<file path="src/rtl/mem_seq_ctrl.sv">
// mem_seq_ctrl
// Sequences row-activate / column-write / column-read strobes over a frame of
// ROWS x COLS locations. MODE 0 writes every row and then reads every row;
// MODE 1 writes one row and reads it back before moving to the next row.
//
// Ports
//   clk         : sole clock, rising edge
//   rst         : synchronous, active-high reset
//   en          : start request, only looked at while idle
//   stall       : freeze request; the cycle that follows a stalled edge issues
//                 no strobe and does not advance the sequence
//   act/rd/wr   : row activate, column read, column write strobes
//   addr_row_w  : current write row      addr_row_r : current read row
//   addr_col_w  : current write column   addr_col_r : current read column
//   busy        : frame in progress (every state except IDLE)
//   done        : one-cycle frame-complete pulse
module mem_seq_ctrl #(
   parameter int ROW_W = 8,
   parameter int COL_W = 8,
   parameter int ROWS  = 2,
   parameter int COLS  = 4,
   parameter int T_RCD = 1,
   parameter int MODE  = 0
) (
   input  logic             clk,
   input  logic             rst,
   input  logic             en,
   input  logic             stall,
   output logic             act,
   output logic             rd,
   output logic             wr,
   output logic [ROW_W-1:0] addr_row_w,
   output logic [ROW_W-1:0] addr_row_r,
   output logic [COL_W-1:0] addr_col_w,
   output logic [COL_W-1:0] addr_col_r,
   output logic             busy,
   output logic             done
);

   localparam logic [2:0] IDLE   = 3'd0;
   localparam logic [2:0] ACT_W  = 3'd1;
   localparam logic [2:0] WAIT_W = 3'd2;
   localparam logic [2:0] WRITE  = 3'd3;
   localparam logic [2:0] ACT_R  = 3'd4;
   localparam logic [2:0] WAIT_R = 3'd5;
   localparam logic [2:0] READ   = 3'd6;
   localparam logic [2:0] DONE   = 3'd7;

   localparam logic [ROW_W-1:0] ROW_LAST  = ROW_W'(ROWS - 1);
   localparam logic [COL_W-1:0] COL_LAST  = COL_W'(COLS - 1);
   localparam logic [3:0]       WAIT_LAST = (T_RCD == 0) ? 4'd0 : 4'(T_RCD - 1);

   logic [2:0]       state_reg, state_next;
   logic [ROW_W-1:0] row_w_reg, row_w_next;
   logic [ROW_W-1:0] row_r_reg, row_r_next;
   logic [COL_W-1:0] col_w_reg, col_w_next;
   logic [COL_W-1:0] col_r_reg, col_r_next;
   logic [3:0]       wait_reg, wait_next;
   // Set when stall was sampled on the edge that started the current cycle.
   // Keeping stall behind a register keeps every output free of any
   // combinational path from the inputs.
   logic             stalled_reg, stalled_next;
   logic             advance;

   assign advance = !stalled_reg;

   always_comb begin
      state_next = state_reg;
      row_w_next = row_w_reg;
      row_r_next = row_r_reg;
      col_w_next = col_w_reg;
      col_r_next = col_r_reg;
      wait_next  = wait_reg;
      case (state_reg)
         IDLE: begin
            if (en) state_next = ACT_W;
         end
         ACT_W, ACT_R: begin
            if (advance) begin
               wait_next = 4'd0;
               if (state_reg == ACT_W) state_next = (T_RCD == 0) ? WRITE : WAIT_W;
               else                    state_next = (T_RCD == 0) ? READ  : WAIT_R;
            end
         end
         WAIT_W, WAIT_R: begin
            if (advance) begin
               if (wait_reg == WAIT_LAST) state_next = (state_reg == WAIT_W) ? WRITE : READ;
               else                       wait_next  = wait_reg + 4'd1;
            end
         end
         WRITE: begin
            if (advance) begin
               if (col_w_reg == COL_LAST) begin
                  col_w_next = '0;
                  if (MODE == 0) begin
                     if (row_w_reg != ROW_LAST) begin
                        row_w_next = row_w_reg + 1'b1;
                        state_next = ACT_W;
                     end else begin
                        row_r_next = '0;
                        state_next = ACT_R;
                     end
                  end else begin
                     row_r_next = row_w_reg;
                     state_next = ACT_R;
                  end
               end else begin
                  col_w_next = col_w_reg + 1'b1;
               end
            end
         end
         READ: begin
            if (advance) begin
               if (col_r_reg == COL_LAST) begin
                  col_r_next = '0;
                  if (row_r_reg != ROW_LAST) begin
                     row_r_next = row_r_reg + 1'b1;
                     if (MODE == 0) begin
                        state_next = ACT_R;
                     end else begin
                        row_w_next = row_w_reg + 1'b1;
                        state_next = ACT_W;
                     end
                  end else begin
                     // Frame complete: counters are cleared as DONE is entered
                     // so the next frame always starts from row 0, column 0.
                     row_w_next = '0;
                     row_r_next = '0;
                     state_next = DONE;
                  end
               end else begin
                  col_r_next = col_r_reg + 1'b1;
               end
            end
         end
         DONE: begin
            row_w_next = '0;
            row_r_next = '0;
            col_w_next = '0;
            col_r_next = '0;
            state_next = IDLE;
         end
         default: state_next = IDLE;
      endcase
      // Stall only freezes the working states; IDLE and DONE ignore it.
      stalled_next = stall && (state_next != IDLE) && (state_next != DONE);
   end

   always_ff @(posedge clk) begin
      if (rst) begin
         state_reg   <= IDLE;
         row_w_reg   <= '0;
         row_r_reg   <= '0;
         col_w_reg   <= '0;
         col_r_reg   <= '0;
         wait_reg    <= '0;
         stalled_reg <= 1'b0;
      end else begin
         state_reg   <= state_next;
         row_w_reg   <= row_w_next;
         row_r_reg   <= row_r_next;
         col_w_reg   <= col_w_next;
         col_r_reg   <= col_r_next;
         wait_reg    <= wait_next;
         stalled_reg <= stalled_next;
      end
   end

   assign act        = ((state_reg == ACT_W) || (state_reg == ACT_R)) && !stalled_reg;
   assign wr         = (state_reg == WRITE) && !stalled_reg;
   assign rd         = (state_reg == READ) && !stalled_reg;
   assign busy       = (state_reg != IDLE);
   assign done       = (state_reg == DONE);
   assign addr_row_w = row_w_reg;
   assign addr_row_r = row_r_reg;
   assign addr_col_w = col_w_reg;
   assign addr_col_r = col_r_reg;

endmodule
</file>
<file path="config.mk">
export PLATFORM = asap7
export DESIGN_NAME = mem_seq_ctrl
export DESIGN_NICKNAME = d
export VERILOG_FILES = /design/src/rtl/mem_seq_ctrl.sv
export SDC_FILE = /design/constraint.sdc
export NUM_CORES = 1
export LEC_CHECK = 0
export BUFFER_PORTS_ARGS = -buffer_cell BUFx2_ASAP7_75t_R
export CAP_MARGIN = 20
export CORE_ASPECT_RATIO = 1.5
export CORE_MARGIN = 2
export CORE_UTILIZATION = 55
export CORNER = BC
export DETAILED_ROUTE_END_ITERATION = 8
export GPL_ROUTABILITY_DRIVEN = 0
export PLACE_DENSITY = 0.79
export SETUP_SLACK_MARGIN = 50.0
export SLEW_MARGIN = 20
export SYNTH_ARGS = -nofsm -noshare
export SYNTH_HDL_FRONTEND = slang
export SYNTH_SLANG_ARGS = --single-unit
</file>
<file path="constraint.sdc">
# times in ps, capacitances in fF
create_clock -name clk -period 260 [get_ports clk]
set_clock_uncertainty 15 [all_clocks]
set_input_delay 0 -clock clk [delete_from_list [all_inputs] [get_ports clk]]
set_output_delay 0 -clock clk [all_outputs]
set_load 1 [all_outputs]
</file>
### After elaboration in Yosys (flattened, before gate mapping)

Cells that the tools add are included.

* memories: 0
* bits in latches: 0
* bits in read-only memories: 0
* bits of input ports: 4
* register bits: 40
* output and inout bits: 37
* RAM bits: 0

* shift operators: 0
* bitwise operators: 0
* mux-type cells: 37
* $lt $le $gt $ge: 0
* reduce and logical (&&, ||, !) cells: 22
* equality and inequality tests: 22
* add/subtract/negate cells: 5
* div/mod/pow operators: 0
* $mul: 0

Operator list (count)
* two-way mux 8 bit: 16
* case mux 8 bit (3 select lines): 2
* two-way mux 3 bit: 11
* adder 8 x 1 -> 8 bit (second input constant): 4
* case mux 8 bit (2 select lines): 2
* != test 2 bit (second input constant): 10
* case mux 3 bit (6 select lines): 1
* equality test 8 x 2 -> 1 bit (second input constant): 2
* != test 8 x 1 -> 1 bit (second input constant): 2
* equality test 3 bit (second input constant): 4
* two-way mux 4 bit: 3
* nonzero test 3 bit: 3
* case mux 4 bit (2 select lines): 1
* AND reduction 7 bit: 1
* equality test 3 x 2 -> 1 bit (second input constant): 2
* AND reduction 6 bit: 1
* nonzero test 2 bit: 3
* logical AND 1 bit: 5
* adder 4 x 1 -> 4 bit (second input constant): 1
* zero test 4 bit: 1
* AND reduction 2 bit: 2
* AND reduction 4 bit: 1
* OR reduction 2 bit: 2
* equality test 3 x 1 -> 1 bit (second input constant): 1
* 5 further kinds: 5

### Depth between registers and ports, before layout

Gate-level depths: netlist (run 1).

* depth in word-level cells: 8
* depth in mapped cells: 8
* depth with buffers taken out: 6

### Worst setup path after synthesis (run 1)

OpenSTA, ideal clock, no wires.

* kind: reg2reg
* start: register state_reg[1]
* end: register col_r_reg[7], in the netlist addr_col_r[7]
* setup slack: 29.7 ps
* arrival: 200.3 ps
* clock period less this slack: 230.3 ps
* stages on the path, launching flop included: 8
* setup time: 15.0 ps
* data required time: 230.0 ps
* buffers on the path: 1
* path through: DFFHQNx1 > OR2x2 > BUFx6f > AO21x1 > OR5x1 > OR3x1 > XNOR2x1 > AND2x2

* longest elaborated chain between the ends: 3
* elaborated cells on any way between the ends: 6
* those cells by class: eq/ne (3); mux (1); reduce/logical (2)

RTL lines
* from (decl): RTL line 53 `logic [2:0] state_reg, state_next;`
* from (signal assigned): RTL line 159 `state_reg <= state_next;`
* equality test 3 bit: RTL line 74 `case (state_reg)`
* != test 2 bit (no line) / nonzero test 2 bit (equally long branches)
* AND reduction 2 bit (no line)
* to (signal assigned): RTL line 163 `col_r_reg <= col_r_next;`
* to (decl): RTL line 57 `logic [COL_W-1:0] col_r_reg, col_r_next;`

Parallel ways exist; a longest one is shown, timed or not.
A chain may end at the register's enable or synchronous reset.

### Final worst setup path (run 1)

* start: register col_w_reg[6], in the netlist addr_col_w[6]
* end: register row_w_reg[3], in the netlist addr_row_w[3]

* longest elaborated chain between the ends: 3

RTL lines
* from (decl): RTL line 56 `logic [COL_W-1:0] col_w_reg, col_w_next;`
* from (signal assigned): RTL line 162 `col_w_reg <= col_w_next;`
* equality test 8 x 2 -> 1 bit: RTL line 93 `if (col_w_reg == COL_LAST) begin`
* != test 2 bit (no line)
* AND reduction 7 bit (no line)
* to (signal assigned): RTL line 160 `row_w_reg <= row_w_next;`
* to (decl): RTL line 54 `logic [ROW_W-1:0] row_w_reg, row_w_next;`

No other way between the ends.

==> metrics, run 1 <==
htree depth 2; unrepaired setup endpoints after global routing yes; hold endpoint state_reg[0]$_SDFF_PP0_; drt initial violations 73; Detailed Routing Iterations Pass 1 4; Fillers 326; max-slew violations 0; boundary pin count 41; Via density 6.503; HP Start en; share of post-route cells with drive strength above 1 47.56%; number of hold violations in the final report 0; Fin Setup TNS 0 ps; Initial Util between 50 and 60%; Tightest Pin Transition between 100 and 150 ps; first-pass GRT wire length ~1300 µm; status complete, no violations; Core Rows 35; Final Power 0.0007080 W; RR Endpoint addr_row_w[3]$_SDFFE_PP0P_; Max Cap Violations 0; Max rail drop VDD 4.082 mV; reg2reg setup slack about 43 ps; post-route ant nets 0; Comb power frac 43.6%; Worst EP required 276 ps; most frequent cells in the layout BUFx2, INVx1, BUFx3; P&R area growth vs syn 29.12%; number of setup violations in the final report 0; power density cells 15540 mW/mm²; port bufs 40; R2R Path Start addr_col_w[6]$_SDFFE_PP0P_; DP HPWL roughly 560 µm; R2R cell count 6; clk buf depth 2; Mapped Avg Cell Area 0.1184 µm²; Antenna diodes 0; critical path class reg -> reg; Avg WL per Cell 1.739 µm; min-delay worst type in -> reg; Critical Path Max Stage Delay 45 ps; clock share of power between 15 and 20%; Sequential Power Share 39.4%; post-synthesis sequential area ratio 33.04%; critical path's slowest cell DFFHQNx1; Main synth FF type DFFHQNx1; multi-input logic area 21.30 µm²; P_int 0.0004590 W; Syn Inst Count about 300; clock tree from TritonCTS done; vias in the first global route between 2k and 3k; clk sinks 40; Final Net Count 392; syn_nets 302; Reg clk slew, reported paths 28 ps; WL final 798 µm; crit path time final 216.8 ps; total gr overflow 0; commonest non-fill, non-tap cell in the layout BUFx2; Worst EP arrival 233 ps; worst skew pair latency 40 ps; cell area after synthesis 35.30 µm²; maximum clock frequency 4.612 GHz; number of CTS-inserted buffers 5; Die Area roughly 150 µm²; die width 10.54 µm; CP max FO 7; Yosys Warn Count 1; CP cell instances AND5x2 > NAND3x1 > OA211x2 > OR4x2 > NOR2x2 > AO32x1; pin count of the biggest net entering global routing 24; DR vias 2985; Reg area 11.72 µm²; Synth area leaders DFFHQNx1, INVx1, AND3x1; Sw Ratio 35.17%; Worst Hold Depth 5; Yosys top cell area share between 30% and 40%; Synth cell types 33; Rel. slew slack between 60% and 70%; Worst Setup End Kind flop; total track usage 6.549%; Psw 0.0002490 W; Clock Tree Root BUFx2; type of origin of the critical path flop; crit share post-route 83.40%; post-synth top area cell DFFHQNx1; ys async rst share 0%; core area between 60 and 70 µm²; FF+latch count, synth 40; DRC 0; die height 13.81 µm; Lkg Pwr 33.19 nW
==> cell usage after synthesis, types with 5 or more instances <==
library cell,number
AND2x2,18
AOI21x1,6
XNOR2x2,8
AND3x1,22
AND4x1,11
OR2x2,9
BUFx2,10
OR3x1,15
AO32x1,9
NAND2x1,9
AND5x1,5
NOR2x1,17
AO21x1,17
OA21x2,17
DFFHQNx1,40
OR4x1,8
OA211x2,6
INVx1,47
==> power by group through the flow <==
stage / registers [W] / clock network (W) / logic (W)
after floorplan: 0.000283 / 0 / 0.000209
after global placement: 0.000300 / 0 / 0.000233
after detailed placement: 0.000300 / 0 / 0.000235
after CTS: 0.000279 / 0.000122 / 0.000296
after global routing: 0.000280 / 0.000128 / 0.000322
final: 0.000279 / 0.000120 / 0.000309
==> per-layer routing <==
metal / vias to the layer above / GRT usage, % / wire [µm]
M1: 1205 / - / -
M2: 1581 / 12.40 / 272
M3: 173 / 15.20 / 437
M4: 26 / 2.105 / 70
M5: 0 / 1.604 / 18
M6: 0 / 0 / 0
M7: - / 0 / 0
==> logic make-up after synthesis <==
logic type | count (synthesis) | share of synthesized area [%]
AND/OR/NAND/NOR | 122 | 33.29
AO/OA/AOI/OAI | 63 | 19.29
buffers and inverters | 63 | 9.789
flip-flops | 40 | 33.04
XOR/XNOR | 10 | 4.585
==> worst max-delay path, delay by kind of cell (launching register included) <==
kind / cells / cell delay (ps)
DFF: 1 / 45
and+or+nand+nor: 4 / 102
AOI/OAI and AO/OA: 2 / 47
==> per-stage QoR <==
step           util (%)  cells  hold slack, ps  area [µm²]  setup WS (ps)
4_1_cts           71.95    446           1.449       44.06          41.15
3_3_place_gp      66.31    405           1.693       40.61          13.99
2_1_floorplan         -    298          -11.63       35.97          31.08
3_5_place_dp      66.31    405           1.990       40.61          11.22
6_report          74.43    459           2.541       45.58          43.17
5_1_grt           74.43    459         -0.5499       45.58          39.05
==> worst max path at each step <==
stage | from | to | depth (start not counted)
5_1_grt | addr_col_w[6]$_SDFFE_PP0P_ | addr_row_w[4]$_SDFFE_PP0P_ | 6
3_3_place_gp | state_reg[0]$_SDFF_PP0_ | addr_row_w[6]$_SDFFE_PP0P_ | 5
2_1_floorplan | state_reg[1]$_SDFF_PP0_ | addr_col_r[7]$_SDFFE_PP0P_ | 7
6_report | addr_col_w[6]$_SDFFE_PP0P_ | addr_row_w[3]$_SDFFE_PP0P_ | 6
3_5_place_dp | state_reg[0]$_SDFF_PP0_ | addr_row_w[6]$_SDFFE_PP0P_ | 5
4_1_cts | addr_col_r[3]$_SDFFE_PP0P_ | addr_row_w[6]$_SDFFE_PP0P_ | 6
==> what timing repair did <==
item / CTS / global route
hold buffers: 10 / 0
endpoints found under the setup margin: 27 / 23
pin swaps: 7 / 18
setup buffers: 22 / 13
gates cloned: 1 / 0
gates resized for setup: 5 / 7
endpoints found under the hold margin: 15 / 0
==> final cells by class <==
type	instances	area share [%]
Clock buffer	8	1.376
Tap cell	70	4.479
Multi-Input combinational cell	196	46.74
Timing Repair Buffer	96	16.89
Inverter	49	4.798
Sequential cell	40	25.72
(Power assumes the default switching activity.)
==> run 2, diff against run 1 <==
==> constraint.sdc (replaced) <==
# times in ps, capacitances in fF
create_clock -name clk -period 207 [get_ports clk]
set_clock_uncertainty 15 [all_clocks]
set_input_delay 0 -clock clk [delete_from_list [all_inputs] [get_ports clk]]
set_output_delay 0 -clock clk [all_outputs]
set_load 1 [all_outputs]
==> metrics, run 2 (same netlist as run 1, synthesis figures left out) <==
status finished, violations left; violated checks negative setup slack; number of setup violations in the final report 16; Via density 6.677; unrepaired setup endpoints after global routing yes; reg2reg setup slack -12 ps; post-route ant nets 0; core area roughly 61 µm²; Worst Setup End Kind flop; R2R cell count 7; boundary pin count 41; total gr overflow 0; Detailed Routing Iterations Pass 1 4; crit path time final 219.0 ps; fin util 86.38%; first-pass GRT wire length 1571 µm; DR vias 3412; share of post-route cells with drive strength above 1 a little under three fifths; DP HPWL 652.6 µm; clk buf depth 2; Tightest Pin Transition 100.6 ps; most frequent cells in the layout BUFx3, BUFx2, INVx1; clk sinks 40; number of CTS-inserted buffers 5; Antenna diodes 0; final instance area approximately 53 µm²; Reg clk slew, reported paths 26 ps; Worst EP arrival 236 ps; pin count of the biggest net entering global routing 21; number of hold violations in the final report 0; worst skew pair latency 41 ps; total track usage 8.229%; clock tree from TritonCTS done; Worst EP required around 220 ps; vias in the first global route 3323; Clock Tree Root BUFx2; R2R Path Start addr_col_w[6]$_SDFFE_PP0P_; Max rail drop VDD 6.230 mV; HP Start stall; min-delay worst type in -> reg; Worst Hold Depth 7; WL final 1072 µm; Core Rows 35; DRC 0; die width 10.54 µm; max-slew violations 0; P&R area growth vs syn 49.86%; placed inst area 45.87 µm²; port bufs 40; Die Area 145.6 µm²; Fillers 255; drt initial violations 54; setup ws final -11.99 ps; htree depth 2; die height 13.81 µm; crit share post-route 105.8%; Lkg Pwr 43.49 nW; M4 routed WL 97 µm; RR Endpoint addr_row_w[1]$_SDFFE_PP0P_; hold endpoint stalled_reg$_SDFF_PP0_; wire length on M2 around 320 µm; maximum clock frequency 4.566 GHz; commonest non-fill, non-tap cell in the layout BUFx3; Rel. slew slack 68.55%; Final Net Count 444; Max Cap Violations 0; type of origin of the critical path flop; power density cells about 21000 mW/mm²; Initial Util 57.64%; critical path class reg -> reg; CP max FO 7; Avg WL per Cell 2.098 µm; wire length on M3 roughly 620 µm
==> run 2: worst max path at each step <==
stage	start	cells past startpoint	slack (ps)	end
after floorplan	state_reg[1]$_SDFF_PP0_	7	-22	addr_col_r[7]$_SDFFE_PP0P_
after global placement	addr_col_r[5]$_SDFFE_PP0P_	7	-12	addr_row_w[6]$_SDFFE_PP0P_
after detailed placement	addr_col_r[3]$_SDFFE_PP0P_	7	-15	addr_row_w[6]$_SDFFE_PP0P_
after CTS	addr_col_w[6]$_SDFFE_PP0P_	7	-5	addr_row_w[7]$_SDFFE_PP0P_
after global routing	addr_col_w[6]$_SDFFE_PP0P_	7	-15	addr_row_w[1]$_SDFFE_PP0P_
final	addr_col_w[6]$_SDFFE_PP0P_	7	-12	addr_row_w[1]$_SDFFE_PP0P_
==> run 2: repair_timing <==
| item | 4_1_cts | 5_1_grt |
|---|---|---|
| setup buffers | 23 | 5 |
| gates resized for setup | 43 | 21 |
| hold endpoints to repair | 18 | 0 |
| cloned | 2 | 0 |
| hold buffers | 10 | 0 |
| pin swaps | 51 | 18 |
| endpoints found under the setup margin | 45 | 46 |
==> run 2: power by group <==
group	switching, W	total, W	internal (W)
Combinational	0.000259	0.000591	0.000333
Sequential	0.0000192	0.000342	0.000322
Clock	0.0000975	0.000175	0.0000774
Total	0.000375	0.00111	0.000732
==> run 2: cell type report <==
| type | instances | area, µm² | area share, % |
|---|---|---|---|
| multi-input combinational | 195 | 22.19 | 41.95 |
| timing repair buffer | 149 | 13.95 | 26.38 |
| tap | 70 | 2.041 | 3.859 |
| inverter | 49 | 2.289 | 4.327 |
| clock buffer | 8 | 0.7436 | 1.406 |
| sequential | 40 | 11.68 | 22.08 |
==> run 2: per-stage QoR <==
stage	setup WS (ps)	std cells	TNS, ps	hold WS [ps]	power [W]
detailed placement	-14.86	463	-177.7	1.896	0.0007534
global placement	-12.24	463	-129.9	1.338	0.0007496
finish	-11.99	511	-113.3	8.063	0.001108
global route	-14.51	511	-166.7	8.439	0.001131
floorplan	-21.70	298	-176.7	-11.63	0.0006220
CTS	-5.178	506	-30.25	5.099	0.001029
==> run 2: worst max-delay path: stages, from the launching register on <==
cell and delay [ps]:
DFFHQNx1 44, AND5x2 35, NAND3x1 11, OA211x2 24, OR4x1 30, BUFx6f 18, NOR2x2 11, AO32x1 21
==> run 2: layer usage <==
metal / vias up / share of wire [%] / track usage (%)
M7: - / 0 / 0
M6: 0 / 0 / 0
M5: 0 / 3.3 / 2.461
M4: 44 / 9.0 / 2.326
M3: 270 / 57 / 20.03
M2: 1792 / 30 / 14.36
M1: 1306 / - / -
==> run 3, diff against run 2 <==
--- a/config.mk
+++ b/config.mk
@@ -14,6 +14,7 @@
 export DETAILED_ROUTE_END_ITERATION = 8
 export GPL_ROUTABILITY_DRIVEN = 0
 export PLACE_DENSITY = 0.79
+export RECOVER_POWER = 25
 export SETUP_SLACK_MARGIN = 50.0
 export SLEW_MARGIN = 20
 export SYNTH_ARGS = -nofsm -noshare
==> metrics, run 3 (same netlist as run 1, synthesis figures left out) <==
total track usage under 10%; Final Power 0.001110 W; status finished, violations left; hold slack around 7.7 ps; Worst Hold Depth 7; reg2reg setup slack -12 ps; post-route ant nets 0; wire length on M3 621 µm; core area 61.24 µm²; Die Area 145.6 µm²; boundary pin count between 40 and 50; WL final 1076 µm; Worst EP required 224 ps; htree depth 2; R2R cell count 7; M4 routed WL 99 µm; Reg clk slew, reported paths 26 ps; crit path time final 219.2 ps; drt initial violations 50; clock tree from TritonCTS done; P&R area growth vs syn 49.69%; Worst Setup End Kind flop; Rel. slew slack 68.33%; vias in the first global route 3323; critical path class reg -> reg; Via density roughly 6.8; Post-Place Cells 463; port bufs 40; maximum clock frequency 4.563 GHz; clk buf depth 2; type of origin of the critical path flop; violated checks negative setup slack; first-pass GRT wire length 1571 µm; min-delay worst type in -> reg; Lkg Pwr ~43 nW; Max rail drop VDD ~6.2 mV; fin cells 511; Tightest Pin Transition 101.3 ps; total gr overflow 0; Avg WL per Cell 2.106 µm; power density cells 21000 mW/mm²; clk sinks 40; die height 13.81 µm; most frequent cells in the layout BUFx3, BUFx2, INVx1; setup ws final -12.17 ps; pin count of the biggest net entering global routing 21; Post-Place Worst Slack -14.86 ps; die width 10.54 µm; DR vias 3452; DP HPWL 652.6 µm; Antenna diodes 0; CP max FO 7; Worst EP arrival 237 ps; number of setup violations in the final report 17; Clock Tree Root BUFx2; Core Rows 35; Initial Util 57.64%; wire length on M2 between 300 and 400 µm; crit share post-route 105.9%; Highest Signal Layer M5; number of CTS-inserted buffers 5; number of hold violations in the final report 0; Detailed Routing Iterations Pass 1 5; max-slew violations 0; unrepaired setup endpoints after global routing yes; DRC 0; commonest non-fill, non-tap cell in the layout BUFx3; Final Net Count between 400 and 500; Fin Setup TNS -111.2 ps; worst skew pair latency 41 ps; share of post-route cells with drive strength above 1 56.01%; Max Cap Violations 0
run 3: timing repair:
item                                    in CTS  in global routing
hold buffers                                10                  0
endpoints found under the hold margin       18                  0
endpoints found under the setup margin      45                 46
setup buffers                               23                  5
gates resized for setup                     43                 21
gates cloned                                 2                  0
pin swaps                                   51                 18
run 3: final timing paths:
kind,startpoint,end
worst max-delay path,addr_col_w[6]$_SDFFE_PP0P_,addr_row_w[1]$_SDFFE_PP0P_
worst min-delay path,stall,stalled_reg$_SDFF_PP0_
worst max register to register,addr_col_w[6]$_SDFFE_PP0P_,addr_row_w[1]$_SDFFE_PP0P_
worst min register to register,wait_reg[3]$_SDFFE_PP0P_,wait_reg[3]$_SDFFE_PP0P_
run 3: power by group:
group	switching, W	internal, W
registers	0.0000193	0.000322
logic	0.000259	0.000333
clock network	0.0000988	0.0000774
total	0.000377	0.000732
run 3: layout make-up:
class | count | area [µm²]
flip-flops and latches | 40 | 11.68
inverters | 49 | 2.289
fillers | 256 | 8.398
well taps | 70 | 2.041
repair buffers | 149 | 13.89
clock buffers | 8 | 0.7436
multi-input cells | 195 | 22.19
run 3: metal layers:
layer / vias to the layer above / GRT usage [%]
M5: 0 / 2.461
M6: 0 / 0
M4: 41 / 2.326
M1: 1305 / -
M3: 272 / 20.03
M7: - / 0
M2: 1834 / 14.36
run 3: critical path: stages (launching register included):
cell      delay [ps]
DFFHQNx1          44
AND5x2            35
NAND3x1           11
OA211x2           24
OR4x1             30
BUFx6f            18
NOR2x2            11
AO32x1            21
run 3: metrics by stage:
stage,area (µm²),util [%]
5_1_grt,52.84,86.29
3_3_place_gp,45.87,74.90
2_1_floorplan,36.01,-
3_5_place_dp,45.87,74.90
6_report,52.84,86.29
4_1_cts,51.38,83.90
